### config.mk
export PLATFORM = ihp-sg13g2
export DESIGN_NAME = multicycle_controller_flat
export DESIGN_NICKNAME = d
export VERILOG_FILES = /design/src/rtl/ctrl_pkg.sv /design/src/rtl/multicycle_controller_if.sv /design/src/rtl/cond_unit.sv /design/src/rtl/multicycle_controller.sv /design/src/flat_wrapper.sv
export SDC_FILE = /design/constraint.sdc
export NUM_CORES = 1
export LEC_CHECK = 0
export BUFFER_PORTS_ARGS = -buffer_cell sg13g2_buf_4
export CORE_AREA = 20 20 83 86
export CTS_BUF_LIST = sg13g2_buf_8 sg13g2_buf_16
export CTS_CLUSTER_SIZE = 4
export DETAILED_ROUTE_END_ITERATION = 12
export DIE_AREA = 0 0 103 106
export PLACE_DENSITY = 0.49
export SLEW_MARGIN = 20
export SYNTH_ARGS = -nofsm -noshare
export SYNTH_HDL_FRONTEND = slang
export SYNTH_SLANG_ARGS = --single-unit
### constraint.sdc
create_clock -name clk -period 1.4 [get_ports clk]
set_clock_uncertainty 0.1 [all_clocks]
set_input_delay 0.07 -clock clk [delete_from_list [all_inputs] [get_ports clk]]
set_output_delay 0.07 -clock clk [all_outputs]
set_load 0.02 [all_outputs]
### src/rtl/ctrl_pkg.sv
// Shared types and encodings for the multicycle ARM control unit.
package ctrl_pkg;

  typedef enum logic [3:0] {
    S_FETCH, S_DECODE, S_MEMADR, S_MEMREAD, S_MEMWB,
    S_MEMWRITE, S_EXECR, S_EXECI, S_ALUWB, S_BRANCH
  } state_t;

  localparam logic [2:0] ALU_ADD = 3'd0;
  localparam logic [2:0] ALU_SUB = 3'd1;
  localparam logic [2:0] ALU_AND = 3'd2;
  localparam logic [2:0] ALU_ORR = 3'd3;
  localparam logic [2:0] ALU_EOR = 3'd4;

  localparam logic [3:0] CMD_AND = 4'b0000;
  localparam logic [3:0] CMD_EOR = 4'b0001;
  localparam logic [3:0] CMD_SUB = 4'b0010;
  localparam logic [3:0] CMD_ADD = 4'b0100;
  localparam logic [3:0] CMD_TST = 4'b1000;
  localparam logic [3:0] CMD_CMP = 4'b1010;
  localparam logic [3:0] CMD_ORR = 4'b1100;

  localparam logic [3:0] COND_EQ = 4'b0000;
  localparam logic [3:0] COND_NE = 4'b0001;
  localparam logic [3:0] COND_CS = 4'b0010;
  localparam logic [3:0] COND_CC = 4'b0011;
  localparam logic [3:0] COND_MI = 4'b0100;
  localparam logic [3:0] COND_PL = 4'b0101;
  localparam logic [3:0] COND_VS = 4'b0110;
  localparam logic [3:0] COND_VC = 4'b0111;
  localparam logic [3:0] COND_HI = 4'b1000;
  localparam logic [3:0] COND_LS = 4'b1001;
  localparam logic [3:0] COND_GE = 4'b1010;
  localparam logic [3:0] COND_LT = 4'b1011;
  localparam logic [3:0] COND_GT = 4'b1100;
  localparam logic [3:0] COND_LE = 4'b1101;
  localparam logic [3:0] COND_AL = 4'b1110;

  function automatic logic [2:0] alu_op(input logic [3:0] cmd);
    case (cmd)
      CMD_SUB, CMD_CMP: alu_op = ALU_SUB;
      CMD_AND, CMD_TST: alu_op = ALU_AND;
      CMD_ORR:          alu_op = ALU_ORR;
      CMD_EOR:          alu_op = ALU_EOR;
      default:          alu_op = ALU_ADD;
    endcase
  endfunction

endpackage

### src/rtl/multicycle_controller_if.sv
// Instruction-field inputs and datapath control outputs of the multicycle controller.
interface multicycle_controller_if #(parameter int ALU_CTL_W = 2);
  logic [3:0]           cond;
  logic [1:0]           op;
  logic [5:0]           funct;
  logic [3:0]           rd;
  logic [3:0]           alu_flags;
  logic                 mem_ready;
  logic                 pc_w, ir_w, reg_w, mem_w, adr_src, alu_src_a;
  logic [1:0]           alu_src_b, result_src, imm_src, reg_src;
  logic [ALU_CTL_W-1:0] alu_ctl;
  logic                 illegal;
  logic [3:0]           flags_q;

  modport master (
    output cond, op, funct, rd, alu_flags, mem_ready,
    input  pc_w, ir_w, reg_w, mem_w, adr_src, alu_src_a, alu_src_b, result_src,
           imm_src, reg_src, alu_ctl, illegal, flags_q
  );
  modport slave (
    input  cond, op, funct, rd, alu_flags, mem_ready,
    output pc_w, ir_w, reg_w, mem_w, adr_src, alu_src_a, alu_src_b, result_src,
           imm_src, reg_src, alu_ctl, illegal, flags_q
  );
endinterface

### src/rtl/cond_unit.sv
// Condition-code evaluator plus the architectural NZCV register.
module cond_unit
  import ctrl_pkg::*;
(
  input  logic       clk,
  input  logic       reset_n,
  input  logic [3:0] cond,
  input  logic [3:0] alu_flags,
  input  logic       we_nz,
  input  logic       we_cv,
  output logic       cond_ex,
  output logic [3:0] flags_q
);
  logic n, z, c, v;
  assign {n, z, c, v} = flags_q;

  always_comb begin
    cond_ex = 1'b0;
    case (cond)
      COND_EQ: cond_ex = z;
      COND_NE: cond_ex = !z;
      COND_CS: cond_ex = c;
      COND_CC: cond_ex = !c;
      COND_MI: cond_ex = n;
      COND_PL: cond_ex = !n;
      COND_VS: cond_ex = v;
      COND_VC: cond_ex = !v;
      COND_HI: cond_ex = c && !z;
      COND_LS: cond_ex = !c || z;
      COND_GE: cond_ex = (n == v);
      COND_LT: cond_ex = (n != v);
      COND_GT: cond_ex = !z && (n == v);
      COND_LE: cond_ex = z || (n != v);
      COND_AL: cond_ex = 1'b1;
      default: cond_ex = 1'b0;
    endcase
  end

  // A failed condition suppresses the flag update as well as the writeback.
  always_ff @(posedge clk) begin
    if (!reset_n) begin
      flags_q <= 4'b0000;
    end else begin
      if (we_nz && cond_ex) flags_q[3:2] <= alu_flags[3:2];
      if (we_cv && cond_ex) flags_q[1:0] <= alu_flags[1:0];
    end
  end
endmodule

### src/rtl/multicycle_controller.sv
// Moore FSM sequencing fetch/decode/memory/ALU phases of the multicycle ARM datapath.
// Optional conditional execution and NZCV register under COND_EXEC_EN.
module multicycle_controller
  import ctrl_pkg::*;
#(
  parameter int ALU_CTL_W = 2
) (
  input logic                     clk,
  input logic                     reset_n,
  multicycle_controller_if.slave  bus
);
  state_t     state, state_nxt;
  logic [3:0] cmd;
  logic       cmd_ok, no_wb, s_bit, upd_cv, exec_st;
  logic       flags_we_nz, flags_we_cv, cond_ex;
  logic [3:0] flags_q;
  logic       pc_w_c, ir_w_c, reg_w_c, mem_w_c;
  logic [2:0] alu_ctl_full;
  logic       rd_pc;

  assign cmd   = bus.funct[4:1];
  assign no_wb = (cmd == CMD_CMP) || (cmd == CMD_TST);
  assign s_bit = bus.funct[0] || no_wb;
  assign upd_cv = (cmd == CMD_ADD) || (cmd == CMD_SUB) || (cmd == CMD_CMP);
  assign rd_pc = (bus.rd == 4'd15);

  always_comb begin
    cmd_ok = 1'b0;
    case (cmd)
      CMD_AND, CMD_SUB, CMD_ADD, CMD_TST, CMD_CMP, CMD_ORR: cmd_ok = 1'b1;
      CMD_EOR: cmd_ok = (ALU_CTL_W == 3);
      default: cmd_ok = 1'b0;
    endcase
  end

  assign exec_st     = (state == S_EXECR) || (state == S_EXECI);
  assign flags_we_nz = exec_st && s_bit;
  assign flags_we_cv = flags_we_nz && upd_cv;

`ifdef COND_EXEC_EN
  cond_unit u_cond (
    .clk       (clk),
    .reset_n   (reset_n),
    .cond      (bus.cond),
    .alu_flags (bus.alu_flags),
    .we_nz     (flags_we_nz),
    .we_cv     (flags_we_cv),
    .cond_ex   (cond_ex),
    .flags_q   (flags_q)
  );
`else
  logic unused_cond_path;
  assign unused_cond_path = ^{bus.cond, bus.alu_flags, flags_we_nz, flags_we_cv};
  assign cond_ex = 1'b1;
  assign flags_q = 4'b0000;
`endif

  always_ff @(posedge clk) begin
    if (!reset_n) state <= S_FETCH;
    else          state <= state_nxt;
  end

  always_comb begin
    state_nxt      = state;
    pc_w_c         = 1'b0;
    ir_w_c         = 1'b0;
    reg_w_c        = 1'b0;
    mem_w_c        = 1'b0;
    bus.adr_src    = 1'b0;
    bus.alu_src_a  = 1'b0;
    bus.alu_src_b  = 2'd0;
    bus.result_src = 2'd0;
    bus.illegal    = 1'b0;
    alu_ctl_full   = ALU_ADD;
    case (state)
      S_FETCH: begin
        bus.alu_src_a  = 1'b1;
        bus.alu_src_b  = 2'd2;
        bus.result_src = 2'd2;
        ir_w_c         = bus.mem_ready;
        pc_w_c         = bus.mem_ready;
        if (bus.mem_ready) state_nxt = S_DECODE;
      end
      S_DECODE: begin
        bus.alu_src_a  = 1'b1;
        bus.alu_src_b  = 2'd2;
        bus.result_src = 2'd2;
        case (bus.op)
          2'b01: state_nxt = S_MEMADR;
          2'b10: state_nxt = S_BRANCH;
          2'b00: begin
            if (cmd_ok) state_nxt = bus.funct[5] ? S_EXECI : S_EXECR;
            else begin
              bus.illegal = 1'b1;
              state_nxt   = S_FETCH;
            end
          end
          default: begin
            bus.illegal = 1'b1;
            state_nxt   = S_FETCH;
          end
        endcase
      end
      S_MEMADR: begin
        bus.alu_src_b = 2'd1;
        state_nxt     = bus.funct[0] ? S_MEMREAD : S_MEMWRITE;
      end
      S_MEMREAD: begin
        bus.adr_src = 1'b1;
        if (bus.mem_ready) state_nxt = S_MEMWB;
      end
      S_MEMWRITE: begin
        bus.adr_src = 1'b1;
        mem_w_c     = cond_ex;
        if (bus.mem_ready) state_nxt = S_FETCH;
      end
      S_MEMWB: begin
        bus.result_src = 2'd1;
        reg_w_c        = cond_ex;
        pc_w_c         = cond_ex && rd_pc;
        state_nxt      = S_FETCH;
      end
      S_EXECR, S_EXECI: begin
        bus.alu_src_b = (state == S_EXECI) ? 2'd1 : 2'd0;
        alu_ctl_full  = alu_op(cmd);
        state_nxt     = S_ALUWB;
      end
      S_ALUWB: begin
        reg_w_c   = cond_ex && !no_wb;
        pc_w_c    = cond_ex && !no_wb && rd_pc;
        state_nxt = S_FETCH;
      end
      S_BRANCH: begin
        bus.alu_src_b  = 2'd1;
        bus.result_src = 2'd2;
        pc_w_c         = cond_ex;
        state_nxt      = S_FETCH;
      end
      default: state_nxt = S_FETCH;
    endcase
  end

  assign bus.pc_w     = pc_w_c  && reset_n;
  assign bus.ir_w     = ir_w_c  && reset_n;
  assign bus.reg_w    = reg_w_c && reset_n;
  assign bus.mem_w    = mem_w_c && reset_n;
  assign bus.alu_ctl  = ALU_CTL_W'(alu_ctl_full);
  assign bus.imm_src  = bus.op;
  assign bus.reg_src  = {bus.op == 2'b01, bus.op == 2'b10};
  assign bus.flags_q  = flags_q;
endmodule

### src/flat_wrapper.sv
// flat-port wrapper written by rule: the top's interface ports become plain ports
module multicycle_controller_flat import ctrl_pkg::*;
#(
  parameter int ALU_CTL_W = 2
)
  (clk, reset_n, bus_cond, bus_op, bus_funct, bus_rd, bus_alu_flags, bus_mem_ready, bus_pc_w, bus_ir_w, bus_reg_w, bus_mem_w, bus_adr_src, bus_alu_src_a, bus_alu_src_b, bus_result_src, bus_imm_src, bus_reg_src, bus_alu_ctl, bus_illegal, bus_flags_q);
  multicycle_controller_if #(.ALU_CTL_W(ALU_CTL_W)) bus_i ();
  input logic clk;
  input logic reset_n;
  input wire logic [$bits(bus_i.cond)-1:0] bus_cond;
  input wire logic [$bits(bus_i.op)-1:0] bus_op;
  input wire logic [$bits(bus_i.funct)-1:0] bus_funct;
  input wire logic [$bits(bus_i.rd)-1:0] bus_rd;
  input wire logic [$bits(bus_i.alu_flags)-1:0] bus_alu_flags;
  input wire logic [$bits(bus_i.mem_ready)-1:0] bus_mem_ready;
  output wire logic [$bits(bus_i.pc_w)-1:0] bus_pc_w;
  output wire logic [$bits(bus_i.ir_w)-1:0] bus_ir_w;
  output wire logic [$bits(bus_i.reg_w)-1:0] bus_reg_w;
  output wire logic [$bits(bus_i.mem_w)-1:0] bus_mem_w;
  output wire logic [$bits(bus_i.adr_src)-1:0] bus_adr_src;
  output wire logic [$bits(bus_i.alu_src_a)-1:0] bus_alu_src_a;
  output wire logic [$bits(bus_i.alu_src_b)-1:0] bus_alu_src_b;
  output wire logic [$bits(bus_i.result_src)-1:0] bus_result_src;
  output wire logic [$bits(bus_i.imm_src)-1:0] bus_imm_src;
  output wire logic [$bits(bus_i.reg_src)-1:0] bus_reg_src;
  output wire logic [$bits(bus_i.alu_ctl)-1:0] bus_alu_ctl;
  output wire logic [$bits(bus_i.illegal)-1:0] bus_illegal;
  output wire logic [$bits(bus_i.flags_q)-1:0] bus_flags_q;
  assign bus_i.cond = bus_cond;
  assign bus_i.op = bus_op;
  assign bus_i.funct = bus_funct;
  assign bus_i.rd = bus_rd;
  assign bus_i.alu_flags = bus_alu_flags;
  assign bus_i.mem_ready = bus_mem_ready;
  assign bus_pc_w = bus_i.pc_w;
  assign bus_ir_w = bus_i.ir_w;
  assign bus_reg_w = bus_i.reg_w;
  assign bus_mem_w = bus_i.mem_w;
  assign bus_adr_src = bus_i.adr_src;
  assign bus_alu_src_a = bus_i.alu_src_a;
  assign bus_alu_src_b = bus_i.alu_src_b;
  assign bus_result_src = bus_i.result_src;
  assign bus_imm_src = bus_i.imm_src;
  assign bus_reg_src = bus_i.reg_src;
  assign bus_alu_ctl = bus_i.alu_ctl;
  assign bus_illegal = bus_i.illegal;
  assign bus_flags_q = bus_i.flags_q;
  multicycle_controller #(.ALU_CTL_W(ALU_CTL_W)) u_core (.clk(clk), .reset_n(reset_n), .bus(bus_i));
endmodule
# Word-level counts from Yosys, hierarchy flattened
# Index checks and enable logic that the tools add are counted.
# Widths: inputs -> output; s select.
[word_totals]
ff_bits = 4
input_bits = 23
out_inout_bits = 21
wordCells = 65
[op_classes]
eq_ne = 21
muxes = 23
reduce_logical = 20
[ops]
columns = ["operator", "n"]
rows = [
  ["$eq 4x4->1 const B", 6],
  ["$pmux 4 s6", 1],
  ["$eq 4x3->1 const B", 5],
  ["$mux 4", 4],
  ["$reduce_or 2->1", 7],
  ["$eq 4x2->1 const B", 3],
  ["$pmux 4 s3", 1],
  ["$mux 1", 9],
  ["$eq 4x1->1 const B", 2],
  ["$logic_not 4->1", 2],
  ["$pmux 2 s4", 1],
  ["$ne 2x2->1 const B", 3],
  ["$pmux 2 s3", 1],
  ["$reduce_or 6->1", 1],
  ["$logic_and 1x1->1", 5],
  ["$pmux 1 s2", 2],
  ["$pmux 1 s4", 1],
  ["$pmux 2 s2", 1],
  ["$mux 3", 1],
  ["$reduce_and 3->1", 1],
  ["$reduce_or 3->1", 1],
  ["$eq 2x1->1 const B", 1],
  ["$eq 2x2->1 const B", 1],
  ["$logic_not 2->1", 1],
  ["other kinds (3)", 3],
]

# Depth between registers and ports, before layout
# Gate-level depths: netlist of the first run.
[logic_depth]
word_depth = 6
depth_mapped = 5
mapped_depth_nobuf = 4

# Least setup slack after synthesis of the first run
# No wires, ideal clock.
[synth_path]
kind = "reg-to-output"
from = "register u_core.state[1]"
to = "output port bus_pc_w"
arrival_time_ps = 895
required_time_ps = 1230
slack_ps = 335
stages_incl_launch_ff = 5
n_path_buf = 1
cell_sequence = "dfrbpq_1 -> buf_16 -> or3_2 -> a21oi_1 -> a21o_1"
[synth_via]
elab_chain_cells = 3
word_cells_on_any_way = 6
classes_between = "3 x eq/ne; 1 x mux; 2 x reduce/logical"
[synth_rtl]
columns = ["element", "line", "source"]
rows = [
  ["from (decl)", "multicycle_controller.sv:12", "state_t state, state_nxt;"],
  ["from (signal assigned)", "multicycle_controller.sv:60", "else state <= state_nxt;"],
  ["$eq 4x4->1, or another cell as far along", "multicycle_controller.sv:75", "case (state)"],
  ["$pmux 1 s4 (*)", "multicycle_controller.sv:75", ""],
  ["$logic_and 1x1->1 (*)", "multicycle_controller.sv:143", "assign bus.pc_w = pc_w_c && reset_n;"],
  ["to (decl)", "flat_wrapper.sv:16", "output wire logic [$bits(bus_i.pc_w)-1:0] bus_pc_w;"],
]
# Every way passes the cells marked *; elsewhere a longest branch is shown, timed or not.

# Worst setup path after layout of the first run
[layout_path]
from = "register u_core.state[2]"
to = "output port bus_pc_w"
# The elaborated chain is that of the path after synthesis.

==> flow_metrics.py, run 1 <==
metrics = {
    "status": {
        "status": "finished, final reports clean",
    },
    "grt": {
        "grt_pass1_wl_um": 4392,
        "grt_max_degree": 9,
        "antenna_found_initial": 0,
        "grt_remaining_overflow": 0,
        "grt_pass1_vias": 703,
        "grt_use_total_pct": 3.709,
    },
    "layout": {
        "fin_util_pct": 40.43,
        "final_common_cell": "buf_4",
        "area_growth_syn_to_layout_pct": 46.77,
        "top_regs": "u_core.state: 4 flops",
        "largest_reg_flops": 4,
        "nets": 150,
        "diodes": 0,
        "drive_above_1_share_pct": 29.60,
        "mostFrequentLayoutCells": "buf_4, nand2b_1, nor2b_1",
        "top_register": "u_core.state",
    },
    "pwr": {
        "swShare_pct": 26.81,
        "power.switching_mw": 0.1606,
        "intPower_mw": 0.4383,
        "ir_drop_v": 0.0009239,
        "leakagePower_nw": 148.8,
        "power_density_mw_per_mm2": 392.6,
        "pwr-share-comb_pct": 36.4,
        "pwr-share-clk_pct": 32.9,
        "pwr-share-seq_pct": 30.7,
    },
    "cts": {
        "clk_pin_slew_ps": 20,
        "cts_made_buffers": 3,
        "cts_buffer_depth": 2,
        "cts_tree": "built",
        "cts-root-buf": "buf_8",
        "cts_setup_buffers": 0,
        "cts_resized": 0,
        "clock-sinks": 4,
        "hold_buffers": 0,
        "clk_latency_ps": 120,
        "htree_levels": 1,
    },
    "critical_path": {
        "rr_worst_depth": 4,
        "end_kind": "output port",
        "crit_fanout": 8,
        "r2r_start": "u_core.state[2]",
        "startpoint_type": "flop",
        "worstPathRequired_ps": 1230,
        "r2r_slack_ps": 290,
        "crit_type": "reg -> out",
        "rr_endpoint": "u_core.state[0]",
        "worstPathArrival_ps": 1080,
    },
    "timing": {
        "drv_fanout": 0,
        "setup_slack_ps": 149.8,
        "rsz0062_at_grt": "false",
        "hold_violations": 0,
        "fin_tns_setup_ps": 0,
        "clock.fmax_mhz": 799.9,
        "worst_pin_slew_ps": 219.8,
        "slew_viol_final": 0,
        "setup_viol": 0,
        "finalCritPeriodShare_pct": 89.30,
        "period_needed_ps": 1250,
        "hold-worst-slack_ps": 21.40,
        "slew_headroom_pct": 91.24,
    },
    "yosys": {
        "syn_avg_cell_area_um2": 11.68,
        "ys_ff_latch": 4,
        "netlist_instances": 89,
        "yosysTopAreaCellShare_pct": 18.85,
        "seq_area_frac_synth_pct": 18.85,
        "synth_top_area_cell": "dfrbpq_1",
        "yosysUniqueCellTypes": 29,
        "ys_warn_count": 1,
        "synth.area.top_cells": "dfrbpq_1, nand2b_1, nor2b_1, a21oi_1, nor3_1",
        "syn_area_mm2": 0.001040,
    },
    "die": {
        "io_pins": 44,
        "die_h_um": 106,
        "row_count": 16,
        "start_util_pct": 27.55,
        "coreArea_mm2": 0.003774,
        "taps": 0,
        "dieWidth_um": 103,
        "die_area_mm2": 0.01092,
    },
    "routing": {
        "route.detailed.drc": 0,
        "wire_per_inst_um": 22.42,
        "dr.pass1.iters": 4,
        "routed_via_density": 5.120,
        "vias": 640,
        "drt-initial-drc-count": 22,
        "ant_nets": 0,
        "drt-total-wl_um": 2802,
    },
    "place": {
        "hpwlAfterDp_um": 2445,
        "gp_congestion": 0.5490,
        "pre_cts_ws_ps": 269.6,
        "io_buffers": 31,
    },
    "worst_hold_path": {
        "whs_endpoint": "u_core.state[0]",
        "hp-start": "bus_funct[5]",
        "min_path_type": "in -> reg",
        "min_path_cells": 3,
    },
    "job": {
        "timing.max_cap.violations": 0,
    },
}
-- Yosys cell counts (all sizes together) --
| master | number |
|---|---|
| tielo | 1 |
| nor3 | 8 |
| nand2 | 5 |
| a221oi | 1 |
| a22oi | 2 |
| xor2 | 1 |
| and4 | 1 |
| xnor2 | 1 |
| nand3 | 1 |
| o21ai | 3 |
| a21o | 3 |
| or3 | 1 |
| nor4 | 3 |
| tiehi | 1 |
| dfrbpq | 4 |
| inv | 2 |
| and2 | 2 |
| nand2b | 12 |
| nor2 | 5 |
| nand3b | 2 |
| nand4 | 1 |
| a21oi | 8 |
| nor2b | 10 |
| buf | 11 |
-- per-stage QoR --
step	power (mW)	cells	area, µm²
2_1_floorplan	0.3216	95	1083
3_3_place_gp	0.4037	122	1455
3_5_place_dp	0.4040	122	1455
4_1_cts	0.6025	125	1526
5_1_grt	0.6292	125	1526
6_report	0.5990	125	1526
-- how the worst max path moves through the flow --
| stage | startpoint | endpoint | slack [ps] | cells after the start |
|---|---|---|---|---|
| final | u_core.state[2] | bus_pc_w | 150 | 6 |
| after global routing | u_core.state[2] | bus_pc_w | 50 | 6 |
| after CTS | u_core.state[2] | bus_pc_w | 140 | 6 |
| after detailed placement | u_core.state[2] | bus_pc_w | 270 | 6 |
| after global placement | u_core.state[2] | bus_pc_w | 260 | 6 |
| after floorplan | u_core.state[1] | bus_pc_w | 340 | 4 |
-- area by class of cell --
type / instances / area (µm²)
Timing Repair Buffer: 38 / 500.8
Tie cell: 8 / 58.06
Inverter: 2 / 10.89
Clock buffer: 3 / 70.76
Fill cell: 257 / 2248
Sequential cell: 4 / 196.0
Multi-Input combinational cell: 70 / 689.5
-- power groups by stage --
stage	clock, mW	sequential, mW	combinational, mW
2_1_floorplan	0	0.177	0.145
3_5_place_dp	0	0.185	0.219
4_1_cts	0.199	0.184	0.220
6_report	0.197	0.184	0.218
5_1_grt	0.206	0.186	0.238
3_3_place_gp	0	0.185	0.218
-- per-layer routing --
metal / global-route usage, % / wire length [µm] / up-vias
Metal5: 0 / 0 / -
Metal4: 0 / 0 / 0
Metal3: 5.892 / 1226 / 0
Metal2: 9.471 / 1575 / 273
Metal1: - / - / 367
-- worst max-delay path, stage by stage (launching register included) --
cell and delay, ps:
dfrbpq_1 260, buf_1 180, buf_1 120, nand2b_1 60
a21oi_1 110, a21o_1 130, buf_4 100
-- cell families (layout without fill, tap and decap cells) --
group                     Yosys count  in the layout  synth area share [%]
AOI/OAI and AO/OA                  17             17                 16.75
xor gates and xnor gates            2              2                 2.793
buffers and inverters              13             43                 13.44
DFF                                 4              4                 18.85
other                               2              8                 1.396
and+or+nand+nor                    51             51                 46.77
Power figures use the tool's default switching activity.
==> run 2: changes to the inputs <==
--- a/config.mk
+++ b/config.mk
@@ -11,8 +11,10 @@
 export CTS_CLUSTER_SIZE = 4
 export DETAILED_ROUTE_END_ITERATION = 12
 export DIE_AREA = 0 0 103 106
-export PLACE_DENSITY = 0.49
+export GPL_TIMING_DRIVEN = 0
+export PLACE_DENSITY = 0.47
 export SLEW_MARGIN = 20
 export SYNTH_ARGS = -nofsm -noshare
 export SYNTH_HDL_FRONTEND = slang
+export SYNTH_HIERARCHICAL = 1
 export SYNTH_SLANG_ARGS = --single-unit
==> run 2 against run 1 <==
Register-to-register slack lost 140 ps. First-iteration DRC count grew 68%. Largest cell class unchanged. Global-route usage grew 0.21 points.
==> flow_metrics.py, run 2 <==
metrics = {
    "cts": {
        "cts-root-buf": "buf_8",
        "cts_buffer_depth": 2,
        "cts_tree": "built",
        "clock-sinks": 4,
        "clk_latency_ps": 120,
        "hold_buffers": 0,
        "clk_pin_slew_ps": 20,
        "cts_made_buffers": 3,
        "htree_levels": 1,
    },
    "yosys": {
        "syn_avg_cell_area_um2": 11.05,
        "synth.area.top_cells": "dfrbpq_1, nor2_1, buf_1, a21oi_1, nor2b_1",
        "yosysUniqueCellTypes": 28,
        "yosysTopAreaCellShare_pct": 20.15,
        "netlist_instances": 88,
        "synth_most_common_cell": "nor2_1",
        "seq_area_frac_synth_pct": 20.15,
        "syn_area_um2": 972.5,
        "ys.flop_type": "dfrbpq_1",
        "synthTopCellsByCount": "nor2_1, buf_1, a21oi_1, nand2_1, nor2b_1",
        "synth_top_area_cell": "dfrbpq_1",
        "ys_warn_count": 4,
        "ys_ff_latch": 4,
    },
    "critical_path": {
        "slowest_delay_ps": 200,
        "crit_fanout": 8,
        "path_buf_inv": 3,
        "r2r_slack_ps": 150,
        "crit_slowest_cell": "dfrbpq_1",
        "path_depth": 6,
        "startpoint_type": "flop",
        "cpLargestDelayFamily": "simple AND/OR/NAND/NOR gates",
        "crit_top_cell": "buf_2",
        "crit_type": "reg -> out",
        "r2r_start": "u_core/state[0]",
        "crit_chain": "buf_2 > buf_2 > nor2b_2 > nand3b_1 > nor3_1 > buf_4",
        "worstPathRequired_ps": 1230,
        "end_kind": "output port",
        "rr_worst_depth": 6,
        "rr_endpoint": "u_core/state[2]",
        "worstPathArrival_ps": 1100,
    },
    "place": {
        "placed_area_mm2": 0.001495,
        "hpwlAfterDp_um": 2645,
        "io_buffers": 31,
        "gp_congestion": 0.5356,
        "dp.cells": 129,
    },
    "timing": {
        "setup_viol": 0,
        "rsz0062_at_grt": "false",
        "slew_headroom_pct": 91.41,
        "slew_viol_final": 0,
        "drv_fanout": 0,
        "clock.fmax_mhz": 787.4,
        "fin_tns_setup_ps": 0,
        "hold_violations": 0,
        "finalCritPeriodShare_pct": 90.71,
        "period_needed_ps": 1270,
        "worst_pin_slew_ps": 215.3,
    },
    "routing": {
        "drt-total-wl_um": 2972,
        "wire_per_inst_um": 22.52,
        "routed_via_density": 5.129,
        "drt-initial-drc-count": 37,
        "vias": 677,
        "route.detailed.drc": 0,
        "dr.pass1.iters": 4,
        "ant_nets": 0,
    },
    "layout": {
        "top_regs": "u_core/state: 4 flops",
        "area_growth_syn_to_layout_pct": 61.57,
        "largest_reg_flops": 4,
        "drive_above_1_share_pct": 31.82,
        "top_register": "u_core/state",
        "mostFrequentLayoutCells": "buf_4, buf_1, nor2_1",
        "nets": 157,
        "fin_util_pct": 41.63,
        "diodes": 0,
        "n_fill_cell": 259,
        "final_common_cell": "buf_4",
        "fin_area_mm2": 0.001571,
        "finalNonFillerCells": 132,
    },
    "die": {
        "io_pins": 44,
        "taps": 0,
        "coreArea_mm2": 0.003774,
        "die_area_mm2": 0.01092,
        "dieWidth_um": 103,
        "row_count": 16,
        "start_util_pct": 25.77,
        "die_h_um": 106,
    },
    "grt": {
        "grt_use_total_pct": 3.921,
        "grt_pass1_wl_um": 4672,
        "antenna_found_initial": 0,
        "grt_remaining_overflow": 0,
        "grt_max_degree": 9,
        "grt_pass1_vias": 723,
    },
    "pwr": {
        "ir_drop_v": 0.003291,
        "leakagePower_nw": 145.0,
        "fin_total_pwr_mw": 0.8773,
        "power_density_mw_per_mm2": 558.4,
    },
    "job": {
        "timing.max_cap.violations": 0,
    },
    "worst_hold_path": {
        "min_path_cells": 3,
        "hp-start": "reset_n",
        "whs_endpoint": "u_core/state[3]",
        "min_path_type": "in -> reg",
    },
    "status": {
        "status": "finished, final reports clean",
    },
}
run 2: cell count changes in the layout (fill, tap and decap cells not counted), moves of 2 or more:
cell	before	now
nor2_1	5	11
buf_1	7	11
a21o_1	3	1
buf_2	0	3
nor2b_1	10	5
a221oi_1	1	3
nor3_1	8	5
inv_1	2	4
or2_1	0	2
o21ai_1	3	5
nand2b_1	11	5
a21oi_1	8	6
run 2: what timing repair did:
action                     in CTS  in global routing
setup endpoints to repair       0                  2
setup buffers                   0                  0
resized for setup               0                  2
run 2: worst max path at each step:
stage                         start               to  slack, ps
floorplan           u_core/state[1]   bus_alu_ctl[1]        410
global placement    u_core/state[1]   bus_alu_ctl[1]        290
detailed placement  u_core/state[0]  u_core/state[2]        150
CTS                 u_core/state[1]   bus_alu_ctl[1]         30
global route        u_core/state[0]  u_core/state[2]         50
finish              u_core/state[1]   bus_alu_ctl[1]        130
run 2: area by class of cell:
class                      count  area (µm²)  share of cell area [%]
sequential                     4       196.0                   12.47
multi-input combinational     66       636.9                   40.53
clock buffer                   3       70.76                   4.503
timing repair buffer          35       480.8                   30.60
inverter                       5       29.03                   1.848
buffer                        11       99.79                   6.351
tie                            8       58.06                   3.695
run 2: metrics by stage:
step / hold WS [ps] / setup WS (ps)
after floorplan: 67.49 / 407.6
after global placement: 159.0 / 286.7
after detailed placement: 157.9 / 150.3
after CTS: 38.20 / 27.65
after global routing: 48.18 / 46.47
final: 39.17 / 130.0
run 2: report_power, final:
part           internal [mW]  switching (mW)  total (mW)
clock                  0.156          0.0373       0.194
sequential             0.190          0.0127       0.203
combinational          0.225           0.255       0.480
total                  0.572           0.305       0.877
run 2: kinds of logic (layout without fill, tap and decap cells):
kind of cell / after synthesis / count (layout) / synth area share, %
flops: 4 / 4 / 20.15
xor+xnor: 2 / 2 / 2.985
other cells: 2 / 8 / 1.493
buf+inv: 16 / 54 / 13.25
simple gates: 46 / 46 / 42.73
compound gates: 18 / 18 / 19.39
run 2: worst min-delay path, delay by kind of cell:
| family | cells | cell delay [ps] |
|---|---|---|
| buffers and inverters | 1 | 60 |
| AND/OR/NAND/NOR | 1 | 50 |
| AO/OA/AOI/OAI | 1 | 30 |
run 2: routing by layer:
metal | vias up | global-route usage (%) | wire (µm)
Metal5 | - | 0 | 0
Metal4 | 0 | 0 | 0
Metal3 | 0 | 6.550 | 1427
Metal2 | 303 | 9.563 | 1545
Metal1 | 374 | - | -
